`config.mk`:
```
export PLATFORM = asap7
export DESIGN_NAME = aes_serial_port
export DESIGN_NICKNAME = d
export VERILOG_FILES = /design/src/rtl/aes_link_pkg.sv /design/src/rtl/aes_bit_shifter.sv /design/src/rtl/aes_serial_port.sv
export SDC_FILE = /design/constraint.sdc
export NUM_CORES = 1
export LEC_CHECK = 0
export ABC_AREA = 1
export BUFFER_PORTS_ARGS = -buffer_cell BUFx3_ASAP7_75t_R
export CORE_MARGIN = 3
export CORE_UTILIZATION = 32
export CORNER = WC
export DETAILED_ROUTE_END_ITERATION = 8
export RECOVER_POWER = 25
export SETUP_SLACK_MARGIN = 40.0
export SLEW_MARGIN = 0
export SYNTH_ARGS = -nofsm -noshare
export SYNTH_HDL_FRONTEND = slang
export SYNTH_SLANG_ARGS = --single-unit
```
`constraint.sdc`:
```
# times in ps, capacitances in fF
create_clock -name clk -period 1060 [get_ports clk]
set_input_delay 159 -clock clk [delete_from_list [all_inputs] [get_ports clk]]
set_output_delay 159 -clock clk [all_outputs]
set_load 3 [all_outputs]
```
`src/rtl/aes_link_pkg.sv`:
```
// Shared types, geometry helpers and FIPS-197 reference vectors for the AES serial link.
package aes_link_pkg;

  typedef enum logic {PH_LOAD = 1'b0, PH_UNLOAD = 1'b1} phase_t;
  typedef enum logic [1:0] {IDLE, SHIFT_IN, SHIFT_OUT} state_t;

  function automatic int dataBits(input int nb);
    return 32 * nb;
  endfunction

  function automatic int keyBits(input int nk);
    return 32 * nk;
  endfunction

  // Default geometry: AES-128 (Nb=4, Nk=4)
  localparam int DATA_BITS  = dataBits(4);
  localparam int KEY_BITS   = keyBits(4);
  localparam int LOAD_LEN   = DATA_BITS + KEY_BITS;
  localparam int UNLOAD_LEN = DATA_BITS;

  localparam logic [127:0] FIPS_PT     = 128'h00112233445566778899aabbccddeeff;
  localparam logic [127:0] FIPS_KEY128 = 128'h000102030405060708090a0b0c0d0e0f;
  localparam logic [127:0] FIPS_CT128  = 128'h69c4e0d86a7b0430d8cdb78070b4c55a;
  localparam logic [255:0] FIPS_KEY256 =
    256'h000102030405060708090a0b0c0d0e0f101112131415161718191a1b1c1d1e1f;
  localparam logic [127:0] FIPS_CT256  = 128'h8ea2b7ca516745bfeafc49904b496089;

endpackage

```
`src/rtl/aes_bit_shifter.sv`:
```
// LSB-first shift register: serial bits enter at the MSB and leave at q[0]; one-cycle load/shift, no backpressure.
module aes_bit_shifter #(
  parameter int W = 8
) (
  input  logic         clk,
  input  logic         rst,
  input  logic         load,
  input  logic [W-1:0] loadVal,
  input  logic         en,
  input  logic         sin,
  output logic [W-1:0] q
);

  always_ff @(posedge clk) begin
    if (!rst)      q <= '0;
    else if (load) q <= loadVal;
    else if (en)   q <= {sin, q[W-1:1]};
  end

endmodule

```
`src/rtl/aes_serial_port.sv`:
```
// cs/miso/mosi responder for an AES core: blk_valid rises the cycle after the last LOAD bit and holds until blk_ready;
// LOADs arriving while the core side is busy are dropped. Optional sticky err port: define AES_SERIAL_ERR_EN.
module aes_serial_port
  import aes_link_pkg::*;
#(
  parameter int Nb    = 4,
  parameter int Nk    = 4,
  parameter int CNT_W = $clog2(32*Nb + 32*Nk + 1)
) (
  input  logic             clk,
  input  logic             rst,
  input  logic             cs,
  input  logic             miso,
  output logic             mosi,
  output logic [32*Nb-1:0] blk_data,
  output logic [32*Nk-1:0] blk_key,
  output logic             blk_valid,
  input  logic             blk_ready,
  input  logic [32*Nb-1:0] res_data,
  input  logic             res_valid,
  output logic             res_ready,
  output logic             busy
`ifdef AES_SERIAL_ERR_EN
  ,
  output logic             err
`endif
);

  localparam int DBITS = dataBits(Nb);
  localparam int LLEN  = DBITS + keyBits(Nk);
  localparam logic [CNT_W-1:0] IN_LAST  = CNT_W'(LLEN);
  localparam logic [CNT_W-1:0] OUT_LAST = CNT_W'(DBITS);

  state_t            state, stateNext;
  phase_t            phase;
  logic              csQ, start, coreIdle;
  logic [CNT_W-1:0]  cnt, cntNext;
  logic              loadOk, outActive, resHeld, resFresh;
  logic              blkValidQ, resReadyQ, mosiQ, mosiNext;
  logic              shInEn, shOutLoad, shOutEn, inDone, outDone;
  logic [DBITS-1:0]  resReg, outQ;
  logic [LLEN-1:0]   inQ;
  logic              unusedOutQ;

  assign start     = !cs && csQ;
  assign coreIdle  = !blkValidQ && !resReadyQ;
  assign unusedOutQ = ^outQ[DBITS-1:1];

  aes_bit_shifter #(.W(LLEN)) inShift (
    .clk(clk), .rst(rst), .load(1'b0), .loadVal('0),
    .en(shInEn), .sin(miso), .q(inQ)
  );

  // Preloaded with result[DBITS-1:1]: bit 0 goes out directly on the start edge.
  aes_bit_shifter #(.W(DBITS)) outShift (
    .clk(clk), .rst(rst), .load(shOutLoad), .loadVal({1'b0, resReg[DBITS-1:1]}),
    .en(shOutEn), .sin(1'b0), .q(outQ)
  );

  always_comb begin
    stateNext = state;
    cntNext   = cnt;
    shInEn    = 1'b0;
    shOutLoad = 1'b0;
    shOutEn   = 1'b0;
    mosiNext  = 1'b0;
    inDone    = 1'b0;
    outDone   = 1'b0;
    if (start) begin
      cntNext = CNT_W'(1);
      if (phase == PH_LOAD) begin
        stateNext = SHIFT_IN;
      end else begin
        stateNext = SHIFT_OUT;
        shOutLoad = 1'b1;
        mosiNext  = resHeld & resReg[0];
      end
    end else begin
      unique case (state)
        SHIFT_IN: begin
          shInEn = loadOk;
          if (cnt == IN_LAST) begin
            stateNext = IDLE;
            inDone    = loadOk;
          end else begin
            cntNext = cnt + 1'b1;
          end
        end
        SHIFT_OUT: begin
          if (cnt == OUT_LAST) begin
            stateNext = IDLE;
            outDone   = outActive;
          end else begin
            shOutEn  = 1'b1;
            mosiNext = outActive & outQ[0];
            cntNext  = cnt + 1'b1;
          end
        end
        default: ;
      endcase
    end
  end

  always_ff @(posedge clk) begin
    if (!rst) begin
      state     <= IDLE;
      phase     <= PH_LOAD;
      csQ       <= 1'b1;
      cnt       <= '0;
      loadOk    <= 1'b0;
      outActive <= 1'b0;
      mosiQ     <= 1'b0;
      blkValidQ <= 1'b0;
      resReadyQ <= 1'b0;
      resHeld   <= 1'b0;
      resFresh  <= 1'b0;
      resReg    <= '0;
    end else begin
      state <= stateNext;
      cnt   <= cntNext;
      csQ   <= cs;
      mosiQ <= mosiNext;
      if (start) begin
        phase <= (phase == PH_LOAD) ? PH_UNLOAD : PH_LOAD;
        if (phase == PH_LOAD) begin
          loadOk <= coreIdle;
        end else begin
          outActive <= resHeld;
          resFresh  <= 1'b0;
        end
      end
      if (inDone) begin
        blkValidQ <= 1'b1;
      end else if (blkValidQ && blk_ready) begin
        blkValidQ <= 1'b0;
        resReadyQ <= 1'b1;
      end
      // A result captured while an UNLOAD is shifting must survive that frame's end.
      if (resReadyQ && res_valid) begin
        resReg    <= res_data;
        resHeld   <= 1'b1;
        resReadyQ <= 1'b0;
        resFresh  <= 1'b1;
      end else if (outDone && !resFresh) begin
        resHeld <= 1'b0;
      end
    end
  end

`ifdef AES_SERIAL_ERR_EN
  logic errQ;
  always_ff @(posedge clk) begin
    if (!rst) errQ <= 1'b0;
    else if (start && ((phase == PH_LOAD) ? !coreIdle : !resHeld)) errQ <= 1'b1;
  end
  assign err = errQ;
`endif

  assign mosi      = mosiQ;
  assign blk_data  = inQ[DBITS-1:0];
  assign blk_key   = inQ[LLEN-1:DBITS];
  assign blk_valid = blkValidQ;
  assign res_ready = resReadyQ;
  assign busy      = (state == SHIFT_IN) || (state == SHIFT_OUT);

endmodule

```
==> implementation parameters, run 1 <==
Parameter                              Value

Outcome
  Result of the run    complete, but fails checks
  Failing checks    max-slew violations

Route
  Number of vias per cell after detailed routing    around 7
  Drt wl/cell    ~2.6 um
  Post-route antenna net violation count    0
  Count of routing violations after the opening detailed-route iteration    between 400 and 500
  Drc violations    0
  DR vias    about 22,000
  Count of TritonRoute iterations in the first routing pass    4
  Total Routed Length    ~8 mm

STA
  Max-slew violation count    ~400
  Slew headroom    -92.5%
  Final setup TNS    0 ps
  Count of final setup violators    0
  Max Clock Freq    ~1.3 GHz
  Fraction of the cycle the final worst path needs    about 75%
  Unrepaired setup endpoints after global routing    no
  Maximum clock skew at final layout    around 16 ps
  Transition time at the pin with the least slew margin    between 600 and 700 ps
  Number of endpoints with negative hold slack in the final report    0
  Tmin final    795 ps

Setup path
  Data required time of the critical path    between 1000 and 1500 ps
  Critical path capture point type    flip-flop
  Largest fanout on the critical path    48
  Critical Path, Cell by Cell    BUFx2 -> INVx1 -> BUFx2 -> AOI21x1
  Worst setup SP type    input pin
  Crit-path slowest cell    BUFx2_ASAP7_75t_R
  CP delay by family, top    buffers and inverters
  Classification of the worst setup path    in -> reg
  Worst path arrival time    909 ps
  Number of buffer and inverter instances along the worst setup path    3
  Maximum cell stage delay along the critical path    about 270 ps
  Most common cell on crit path    BUFx2_ASAP7_75t_R

Global route
  Via count of the first global-routing pass    a little under 20,000
  Global-route wire length before repair    approximately 12 mm
  Combined global-route utilization of all metal layers    roughly 6.2%
  Pin count of the biggest net entering global routing    112
  Total congestion overflow after global routing    0

Logic synthesis
  Count of different cell masters after synthesis    24
  Cells after Synth    around 2,700
  Synth warnings    1
  Number of synthesized register bits    between 500 and 600
  Synthesized area    342 um2
  Total nets after synthesis    approximately 2,800
  Proportion of synthesized chip area in sequential cells    ~45%
  Synthesized area per cell    between 0.1 and 0.15 um2

Power and ir drop
  Power Dens Cells    about 2500 nW/um2
  Leakage power    approximately 5600 nW
  Worst IR drop on VDD    around 2000 uV
  Net switching power of the design    between 0.0002 and 0.00025 W
  Part of the power in combinational logic    under 10%
  Fraction of power spent switching nets    a little under a quarter
  Sequential group share of total power    between 50% and 60%
  Share of power burned in the clock network    41.3%
  Power Internal    slightly above 0.0007 W

Layout
  Total Nets Final    2,927
  Finished Layout Cells    approximately 3,100
  Filler Cell Count    approximately 5,000
  Share of final-layout standard cells stronger than drive strength 1    41.0%
  Ant. Diodes    0
  Layout area overhead    10.5%

Die
  Initial core utilization    ~32%
  Area of the core region    about 1100 um2
  Number of top-level design ports    about 390
  Overall die width    ~39 um
  Area of the die    ~1500 um2
  Count of standard-cell rows    120
  Vertical extent of the die    ~39 um

Flow run
  Max-cap viol count    0

CTS
  Clock input transition at the sequential cells of the worst setup and hold paths    approximately 23 ps
  Clock latency reported for the late side of the worst-skew pair    144 ps
  Count of hold buffers inserted by post-cts repair    0
  Clock root buffer    BUFx8_ASAP7_75t_R
  Clock tree from TritonCTS    built
  Cts repair resizes    0
  Max H-tree Level    2
  Maximum number of buffers from clock root to sink    3
  Post-CTS Setup Repair Bufs    0
  Number of CTS-inserted buffers    34
  Number of sinks handled by clock tree synthesis    approximately 530

Place
  Placed cell count    a little over 3,000
  Post-DP HPWL    5.67 mm
  Final weighted congestion of routability-driven global placement    0.561
  Port Buffer Count    around 390

Hold path
  Kind of path behind the tightest hold check    in -> reg
==> cell usage after synthesis <==
library cell,number,area (um2)
OR3x1_ASAP7_75t_R,5,0.437
INVx2_ASAP7_75t_R,2,0.117
OA21x2_ASAP7_75t_R,514,52.5
OA211x2_ASAP7_75t_R,129,15.0
BUFx4f_ASAP7_75t_R,6,0.700
AOI22x1_ASAP7_75t_R,124,18.1
INVx1_ASAP7_75t_R,412,18.0
NAND2x2_ASAP7_75t_R,1,0.146
DFFHQNx1_ASAP7_75t_R,531,155
BUFx2_ASAP7_75t_R,296,21.6
BUFx3_ASAP7_75t_R,23,2.01
NOR2x1_ASAP7_75t_R,141,12.3
AND3x1_ASAP7_75t_R,5,0.437
XOR2x2_ASAP7_75t_R,5,0.802
OR2x2_ASAP7_75t_R,2,0.175
OAI21x1_ASAP7_75t_R,8,0.933
NAND3x1_ASAP7_75t_R,7,1.12
NAND2x1_ASAP7_75t_R,279,24.4
AND2x2_ASAP7_75t_R,6,0.525
AO31x2_ASAP7_75t_R,1,0.233
AO21x1_ASAP7_75t_R,8,0.700
NOR3x1_ASAP7_75t_R,1,0.160
BUFx6f_ASAP7_75t_R,1,0.146
AOI21x1_ASAP7_75t_R,143,16.7
==> worst paths after layout <==
path              cells after the start  startpoint              to  slack, ps
setup / recovery                      4         rst  outShift.q[91]        265
setup reg to reg                      8         csQ   outShift.q[4]        346
hold reg to reg                       1   res_ready       res_ready         85
hold / removal                        2        miso  inShift.q[255]         51
==> through the flow <==
| step | utilization [%] | setup WS (ps) | power, W | cell area [um2] | hold slack, ps |
|---|---|---|---|---|---|
| finish | 35.7 | 265 | 0.000945 | 378 | 50.5 |
| global route | 35.7 | 212 | 0.000970 | 378 | 38.8 |
| CTS | 35.9 | 335 | 0.000955 | 380 | 40.4 |
| detailed placement | 34.5 | 240 | 0.000573 | 365 | 84.9 |
| global placement | 34.5 | 241 | 0.000573 | 365 | 84.5 |
| floorplan | - | 579 | 0.000550 | 342 | 81.2 |
==> per-layer routing <==
layer / up-vias / routed length, um / track usage (%)
M1: 8717 / - / -
M2: 11949 / 3380 / 14.7
M3: 977 / 2980 / 9.19
M4: 208 / 1380 / 5.49
M5: 4 / 333 / 1.76
M6: 0 / 0 / 0
M7: - / 0 / 0
==> kinds of logic after synthesis <==
kind of cell | Yosys count | share of synthesized area [%]
AOI/OAI and AO/OA | 927 | 30.4
xor gates and xnor gates | 5 | 0.234
buffers and inverters | 740 | 12.4
DFF | 531 | 45.3
and+or+nand+nor | 447 | 11.6
==> sequential cells by signal, summed over array words and instances (netlist names) <==
name        flops
loadOk          1
phase           1
resReg        128
mosi            1
inShift.q     256
blk_valid       1
resFresh        1
cnt             9
csQ             1
resHeld         1
res_ready       1
outShift.q    127
state           2
outActive       1
==> power groups by stage <==
stage / Clock [W] / Sequential [W] / Combinational, W
after floorplan: 0 / 0.000497 / 0.0000530
after global placement: 0 / 0.000497 / 0.0000757
after detailed placement: 0 / 0.000497 / 0.0000756
after CTS: 0.000397 / 0.000482 / 0.0000759
after global routing: 0.000412 / 0.000481 / 0.0000775
final: 0.000390 / 0.000482 / 0.0000733
==> worst reg2reg max path, stage delays in order (launching register included) <==
cell and delay [ps]:
DFFHQNx1_ASAP7_75t_R 78, NOR2x1_ASAP7_75t_R 75, INVx1_ASAP7_75t_R 87, AND2x2_ASAP7_75t_R 56
OAI21x1_ASAP7_75t_R 23, BUFx5_ASAP7_75t_R 88, BUFx2_ASAP7_75t_R 188, AOI22x1_ASAP7_75t_R 54
AOI21x1_ASAP7_75t_R 24
==> layout by cell type (no fill, tap or decap), types with 4 or more instances in the layout <==
master	count
OA21x2_ASAP7_75t_R	514
INVx1_ASAP7_75t_R	411
AOI22x1_ASAP7_75t_R	124
BUFx2_ASAP7_75t_R	165
BUFx5_ASAP7_75t_R	8
AOI21x1_ASAP7_75t_R	143
NOR2x1_ASAP7_75t_R	141
OR3x1_ASAP7_75t_R	5
BUFx10_ASAP7_75t_R	5
BUFx6f_ASAP7_75t_R	6
XOR2x2_ASAP7_75t_R	5
NAND3x1_ASAP7_75t_R	7
BUFx16f_ASAP7_75t_R	29
AND2x2_ASAP7_75t_R	6
OAI21x1_ASAP7_75t_R	8
BUFx3_ASAP7_75t_R	255
INVx3_ASAP7_75t_R	6
BUFx24_ASAP7_75t_R	4
NAND2x1_ASAP7_75t_R	279
AO21x1_ASAP7_75t_R	8
BUFx8_ASAP7_75t_R	5
DFFHQNx1_ASAP7_75t_R	531
OA211x2_ASAP7_75t_R	129
AND3x1_ASAP7_75t_R	5
BUFx4f_ASAP7_75t_R	4
==> cell type report <==
cell class | instances | area [um2] | area share (%)
Clock buffer | 48 | 13.1 | 3.47
Clock inverter | 12 | 2.01 | 0.532
Inverter | 414 | 18.2 | 4.82
Multi-Input combinational cell | 1379 | 145 | 38.3
Sequential cell | 531 | 155 | 41.0
Tap cell | 301 | 8.78 | 2.32
Timing Repair Buffer | 433 | 36.4 | 9.64
(Power assumes the default switching activity.)
==> inputs of run 2 (changes only) <==
==> constraint.sdc (replaced) <==
# times in ps, capacitances in fF
create_clock -name clk -period 810 [get_ports clk]
set_input_delay 121.5 -clock clk [delete_from_list [all_inputs] [get_ports clk]]
set_output_delay 121.5 -clock clk [all_outputs]
set_load 3 [all_outputs]
==> run 2 against run 1 <==
- the flow still finishes with violations (max-slew violations)
- utilization is 0.065 points higher
- register-to-register slack worse by 99 ps
- largest cell class unchanged
- cell area grew 0.18%
==> implementation parameters, run 2 (synthesis gave the netlist of run 1 again) <==
Parameter                              Value

Outcome
  Result of the run    complete, but fails checks
  Failing checks    max-slew violations

Layout
  Leading cell type in the layout, fill and taps excluded    DFFHQNx1_ASAP7_75t_R
  Post-route cell area    379 um2 (+0.18%)
  Commonest cells after routing, fill and taps aside    DFFHQNx1_ASAP7_75t_R (531), OA21x2_ASAP7_75t_R (514), INVx1_ASAP7_75t_R (411), NAND2x1_ASAP7_75t_R (279), BUFx3_ASAP7_75t_R (226)
  Post-layout utilization of the core    35.8% (+0.065 points)
  Sequential cell area    155 um2 (unchanged)
  Share of final-layout standard cells stronger than drive strength 1    41.3% (+0.35 points)
  Number of flip-flops under the largest register name    256 (unchanged)
  Layout area overhead    10.7%
  Total Nets Final    2,945 (+0.61%)
  Filler Cell Count    5,033 (+1.1%)
  Registers with the most flip-flops    inShift.q x256, resReg x128, outShift.q x127
  Ant. Diodes    0 (unchanged)
  Multi-input gate area in the final layout    145 um2 (unchanged)
  Largest register by flop count    inShift.q

Power and ir drop
  Total power    0.00122 W (+29%)
  Power Dens Cells    3220 nW/um2 (+29%)
  Leakage power    5610 nW (-0.41%)
  Worst IR drop on VDD    3190 uV (+59%)

STA
  Fraction of the cycle the final worst path needs    between 70% and 80%
  Transition time at the pin with the least slew margin    432 ps (-184 ps)
  Final setup TNS    0 ps (unchanged)
  Max Clock Freq    1.60 GHz
  Worst hold margin    15.9 ps (-34.6 ps)
  Unrepaired setup endpoints after global routing    no
  Number of endpoints with negative hold slack in the final report    0 (unchanged)
  Slew headroom    -35.0% (+58 points)
  Max-slew violation count    67 (-83%)
  Tmin final    about 630 ps
  Count of final setup violators    0 (unchanged)
  Maximum clock skew at final layout    12.8 ps (-2.84 ps)

CTS
  Max H-tree Level    2 (unchanged)
  Post-CTS Setup Repair Bufs    0 (unchanged)
  Maximum number of buffers from clock root to sink    3 (unchanged)
  Clock input transition at the sequential cells of the worst setup and hold paths    24 ps (about the same)
  Cts repair resizes    0 (unchanged)
  Number of CTS-inserted buffers    34 (unchanged)
  Count of hold buffers inserted by post-cts repair    0 (unchanged)
  Clock tree from TritonCTS    built
  Number of sinks handled by clock tree synthesis    531 (unchanged)
  Clock latency reported for the late side of the worst-skew pair    137 ps (-7 ps)
  Clock root buffer    BUFx8_ASAP7_75t_R

Setup path
  Worst setup SP type    input pin
  Largest fanout on the critical path    51 (+6.3%)
  Data required time of the critical path    916 ps (-258 ps)
  Classification of the worst setup path    in -> reg
  Critical path capture point type    flip-flop
  Worst path arrival time    732 ps (-177 ps)

Flow run
  Max-cap viol count    0 (unchanged)

Die
  Area of the core region    1060 um2 (unchanged)
  Vertical extent of the die    38.7 um (unchanged)
  Number of top-level design ports    394 (unchanged)
  Area of the die    1500 um2 (unchanged)
  Overall die width    38.7 um (unchanged)
  Initial core utilization    32.3% (unchanged)
  Count of standard-cell rows    120 (unchanged)

Route
  Number of vias per cell after detailed routing    6.96 (-0.63%)
  Drc violations    0 (unchanged)
  Total Routed Length    8.15 mm (+0.82%)
  Count of routing violations after the opening detailed-route iteration    397 (-20%)
  Post-route antenna net violation count    0 (unchanged)
  DR vias    21,835 (-0.092%)
  Drt wl/cell    2.60 um (+0.27%)
  Count of TritonRoute iterations in the first routing pass    4 (unchanged)

Global route
  Combined global-route utilization of all metal layers    6.32% (+0.095 points)
  Pin count of the biggest net entering global routing    108 (-3.6%)
  Total congestion overflow after global routing    0 (unchanged)
  Via count of the first global-routing pass    19,520 (+1.0%)
  Global-route wire length before repair    11.9 mm (+1.5%)

Place
  Port Buffer Count    393 (unchanged)
  Final weighted congestion of routability-driven global placement    0.558 (-0.68%)
  Cell area reported after detailed placement    367 um2 (+0.50%)
  Post-DP HPWL    5.81 mm (+2.5%)

Hold path
  Kind of path behind the tightest hold check    in -> reg
run 2: final cells by class:
cell class / instances / area share, %
sequential: 531 / 40.9
timing repair buffer: 451 / 9.90
clock inverter: 10 / 0.500
clock buffer: 49 / 3.39
multi-input combinational: 1379 / 38.2
inverter: 414 / 4.82
tap: 301 / 2.32
run 2: report_power, final:
part / total (W) / switching, W / internal, W
Sequential: 0.000630 / 0.00000248 / 0.000626
Clock: 0.000496 / 0.000229 / 0.000266
Combinational: 0.0000953 / 0.0000549 / 0.0000365
Total: 0.00122 / 0.000287 / 0.000929
run 2: worst paths after layout:
check                           slack, ps  cells after the start        endpoint  startpoint
worst max register to register        247                      7   inShift.q[72]    state[1]
worst min register to register         90                      1       res_ready   res_ready
worst min-delay path                   16                      2  inShift.q[255]        miso
worst max-delay path                  184                      4             csQ         rst
run 2: through the flow:
stage / setup WS (ps) / std cells
after CTS: 249 / 3135
after global placement: 206 / 3076
after detailed placement: 204 / 3076
after floorplan: 366 / 2650
final: 184 / 3135
after global routing: 152 / 3135
run 2: metal layers:
layer	vias to the layer above	routed length [um]	global-route usage, %
M1	8752	-	-
M2	11972	3430	14.8
M3	913	3020	9.56
M4	194	1390	5.58
M5	4	313	1.69
M6	0	0	0
M7	-	0	0
run 2: worst max-delay path, stage by stage:
cell                delay [ps]
BUFx12_ASAP7_75t_R          48
INVx1_ASAP7_75t_R          198
BUFx2_ASAP7_75t_R          251
OR2x2_ASAP7_75t_R           93
==> inputs of run 3 (changes only) <==
==> constraint.sdc (replaced) <==
# times in ps, capacitances in fF
create_clock -name clk -period 560 [get_ports clk]
set_input_delay 84 -clock clk [delete_from_list [all_inputs] [get_ports clk]]
set_output_delay 84 -clock clk [all_outputs]
set_load 3 [all_outputs]
==> run 3 against run 2 <==
- the run still ends with max-slew violations unresolved
- total power grew 43%
- sequential power up 45%
- worst hold slack worse by 0.91 ps
- clock skew increased by 1.6 ps
- clock power grew 38%
- wire length increased by 0.64%
- combinational power up 59%
- largest cell class unchanged
==> implementation parameters, run 3 (synthesis gave the netlist of run 1 again) <==
Parameter                              Value

Route
  Count of routing violations after the opening detailed-route iteration    540 (+36%)
  Drt wl/cell    2.49 um (-4.0%)
  Drc violations    0 (unchanged)
  DR vias    22,493 (+3.0%)
  Number of vias per cell after detailed routing    6.85 (-1.7%)
  Post-route antenna net violation count    0 (unchanged)
  Count of TritonRoute iterations in the first routing pass    4 (unchanged)
  Total Routed Length    8.20 mm (+0.64%)

Global route
  Combined global-route utilization of all metal layers    6.36% (+0.046 points)
  Pin count of the biggest net entering global routing    100 (-7.4%)
  Global-route wire length before repair    12.1 mm (+1.7%)
  Via count of the first global-routing pass    20,316 (+4.1%)
  Total congestion overflow after global routing    0 (unchanged)

Place
  Final weighted congestion of routability-driven global placement    0.567 (+1.6%)
  Post-DP HPWL    5.87 mm (+0.91%)
  Port Buffer Count    393 (unchanged)
  Worst slack after detailed placement    69.7 ps (-134 ps)
  Cell area reported after detailed placement    370 um2 (+0.79%)

Setup path
  Classification of the worst setup path    reg -> reg
  Largest fanout on the critical path    27 (-47%)
  Worst path arrival time    599 ps (-134 ps)
  Worst setup SP type    flip-flop
  Data required time of the critical path    664 ps (-252 ps)
  Critical path capture point type    flip-flop

CTS
  Clock input transition at the sequential cells of the worst setup and hold paths    23 ps (about the same)
  Clock tree from TritonCTS    built
  Max H-tree Level    2 (unchanged)
  Maximum number of buffers from clock root to sink    3 (unchanged)
  Clock root buffer    BUFx8_ASAP7_75t_R
  Number of sinks handled by clock tree synthesis    531 (unchanged)
  Clock latency reported for the late side of the worst-skew pair    140 ps (+4 ps)
  Number of CTS-inserted buffers    34 (unchanged)

Die
  Count of standard-cell rows    120 (unchanged)
  Initial core utilization    32.3% (unchanged)
  Vertical extent of the die    38.7 um (unchanged)
  Area of the core region    1060 um2 (unchanged)
  Area of the die    1500 um2 (unchanged)
  Number of top-level design ports    394 (unchanged)
  Overall die width    38.7 um (unchanged)

Layout
  Ant. Diodes    0 (unchanged)
  Leading cell type in the layout, fill and taps excluded    DFFHQNx1_ASAP7_75t_R
  Number of flip-flops under the largest register name    256 (unchanged)
  Layout area overhead    14.1%
  Registers with the most flip-flops    inShift.q x256, resReg x128, outShift.q x127
  Largest register by flop count    inShift.q
  Commonest cells after routing, fill and taps aside    DFFHQNx1_ASAP7_75t_R (531), OA21x2_ASAP7_75t_R (514), INVx1_ASAP7_75t_R (409), BUFx2_ASAP7_75t_R (340), NAND2x1_ASAP7_75t_R (279)
  Share of final-layout standard cells stronger than drive strength 1    44.4% (+3.0 points)
  Post-route cell area    390 um2 (+3.1%)
  Filler Cell Count    5,046 (+0.26%)
  Total Nets Final    3,097 (+5.2%)

STA
  Count of final setup violators    0 (unchanged)
  Tmin final    about 490 ps
  Max Clock Freq    about 2 GHz
  Unrepaired setup endpoints after global routing    no
  Number of endpoints with negative hold slack in the final report    0 (unchanged)
  Final setup TNS    0 ps (unchanged)
  Transition time at the pin with the least slew margin    383 ps (-48.8 ps)
  Max-slew violation count    21 (-69%)
  Maximum clock skew at final layout    14.4 ps (+1.57 ps)
  Slew headroom    -19.7% (+15 points)
  Fraction of the cycle the final worst path needs    88.3%
  Fin worst setup slack    65.7 ps (-118 ps)

Power and ir drop
  Leakage power    5830 nW (+4.0%)
  Worst IR drop on VDD    3060 uV (-4.2%)
  Total power    0.00175 W (+43%)
  Power Dens Cells    4480 nW/um2 (+39%)

Outcome
  Result of the run    complete, but fails checks
  Failing checks    max-slew violations

Flow run
  Max-cap viol count    0 (unchanged)

Hold path
  Kind of path behind the tightest hold check    in -> reg
==> run 3: cell types whose count changed in the layout (fill, tap and decap cells not counted), moves of 2 or more <==
cell                before  now
BUFx2_ASAP7_75t_R      208  340
BUFx6f_ASAP7_75t_R      10   31
INVx1_ASAP7_75t_R      411  409
INVx2_ASAP7_75t_R        1    3
INVx8_ASAP7_75t_R        0    2
==> run 3: through the flow <==
stage / util, % / std cells / hold slack, ps
2_1_floorplan: - / 2650 / 81.2
3_3_place_gp: 34.9 / 3096 / 90.8
3_5_place_dp: 34.9 / 3096 / 91.9
4_1_cts: 37.1 / 3286 / 5.01
5_1_grt: 36.9 / 3286 / 2.07
6_report: 36.9 / 3286 / 15.0
==> run 3: routing by layer <==
metal / up-vias / global-route usage [%] / wire length [um]
M4: 192 / 5.09 / 1310
M3: 1030 / 9.72 / 3070
M1: 9055 / - / -
M2: 12210 / 15.2 / 3510
M5: 6 / 1.72 / 312
M7: - / 0 / 0
M6: 0 / 0 / 3
==> run 3: worst max-delay path, cell delays in order (launching register included) <==
cell and delay [ps]:
DFFHQNx1_ASAP7_75t_R 103, INVx1_ASAP7_75t_R 36, NOR2x1_ASAP7_75t_R 34, NAND2x1_ASAP7_75t_R 35
OAI21x1_ASAP7_75t_R 49, BUFx6f_ASAP7_75t_R 64, BUFx2_ASAP7_75t_R 72, AOI22x1_ASAP7_75t_R 29
AOI21x1_ASAP7_75t_R 21
==> run 3: cell type report <==
type | count | area (um2) | share of cell area [%]
inverter | 414 | 18.3 | 4.68
tap | 301 | 8.78 | 2.25
clock inverter | 10 | 1.74 | 0.444
clock buffer | 48 | 12.0 | 3.08
multi-input combinational | 1379 | 145 | 37.1
sequential | 531 | 155 | 39.7
timing repair buffer | 603 | 50.1 | 12.8
==> run 3: timing repair <==
item,4_1_cts,5_1_grt
endpoints found under the hold margin,131,0
hold buffers,132,0
setup buffers,0,0
endpoints found under the setup margin,0,19
gates resized for setup,0,4
==> run 3: worst paths after layout <==
path / to / depth (start not counted) / from / slack (ps)
setup / recovery: outShift.q[79] / 8 / cnt[6] / 66
hold / removal: csQ / 3 / cs / 15
hold reg to reg: res_ready / 1 / res_ready / 90
setup reg to reg: outShift.q[79] / 8 / cnt[6] / 66
==> run 3: report_power, final <==
part	switching, W	internal (W)	leakage, nW	total, W
combinational	0.0000840	0.0000640	4220	0.000152
sequential	0.00000368	0.000906	1340	0.000911
clock	0.000327	0.000359	275	0.000686
total	0.000415	0.00133	5830	0.00175
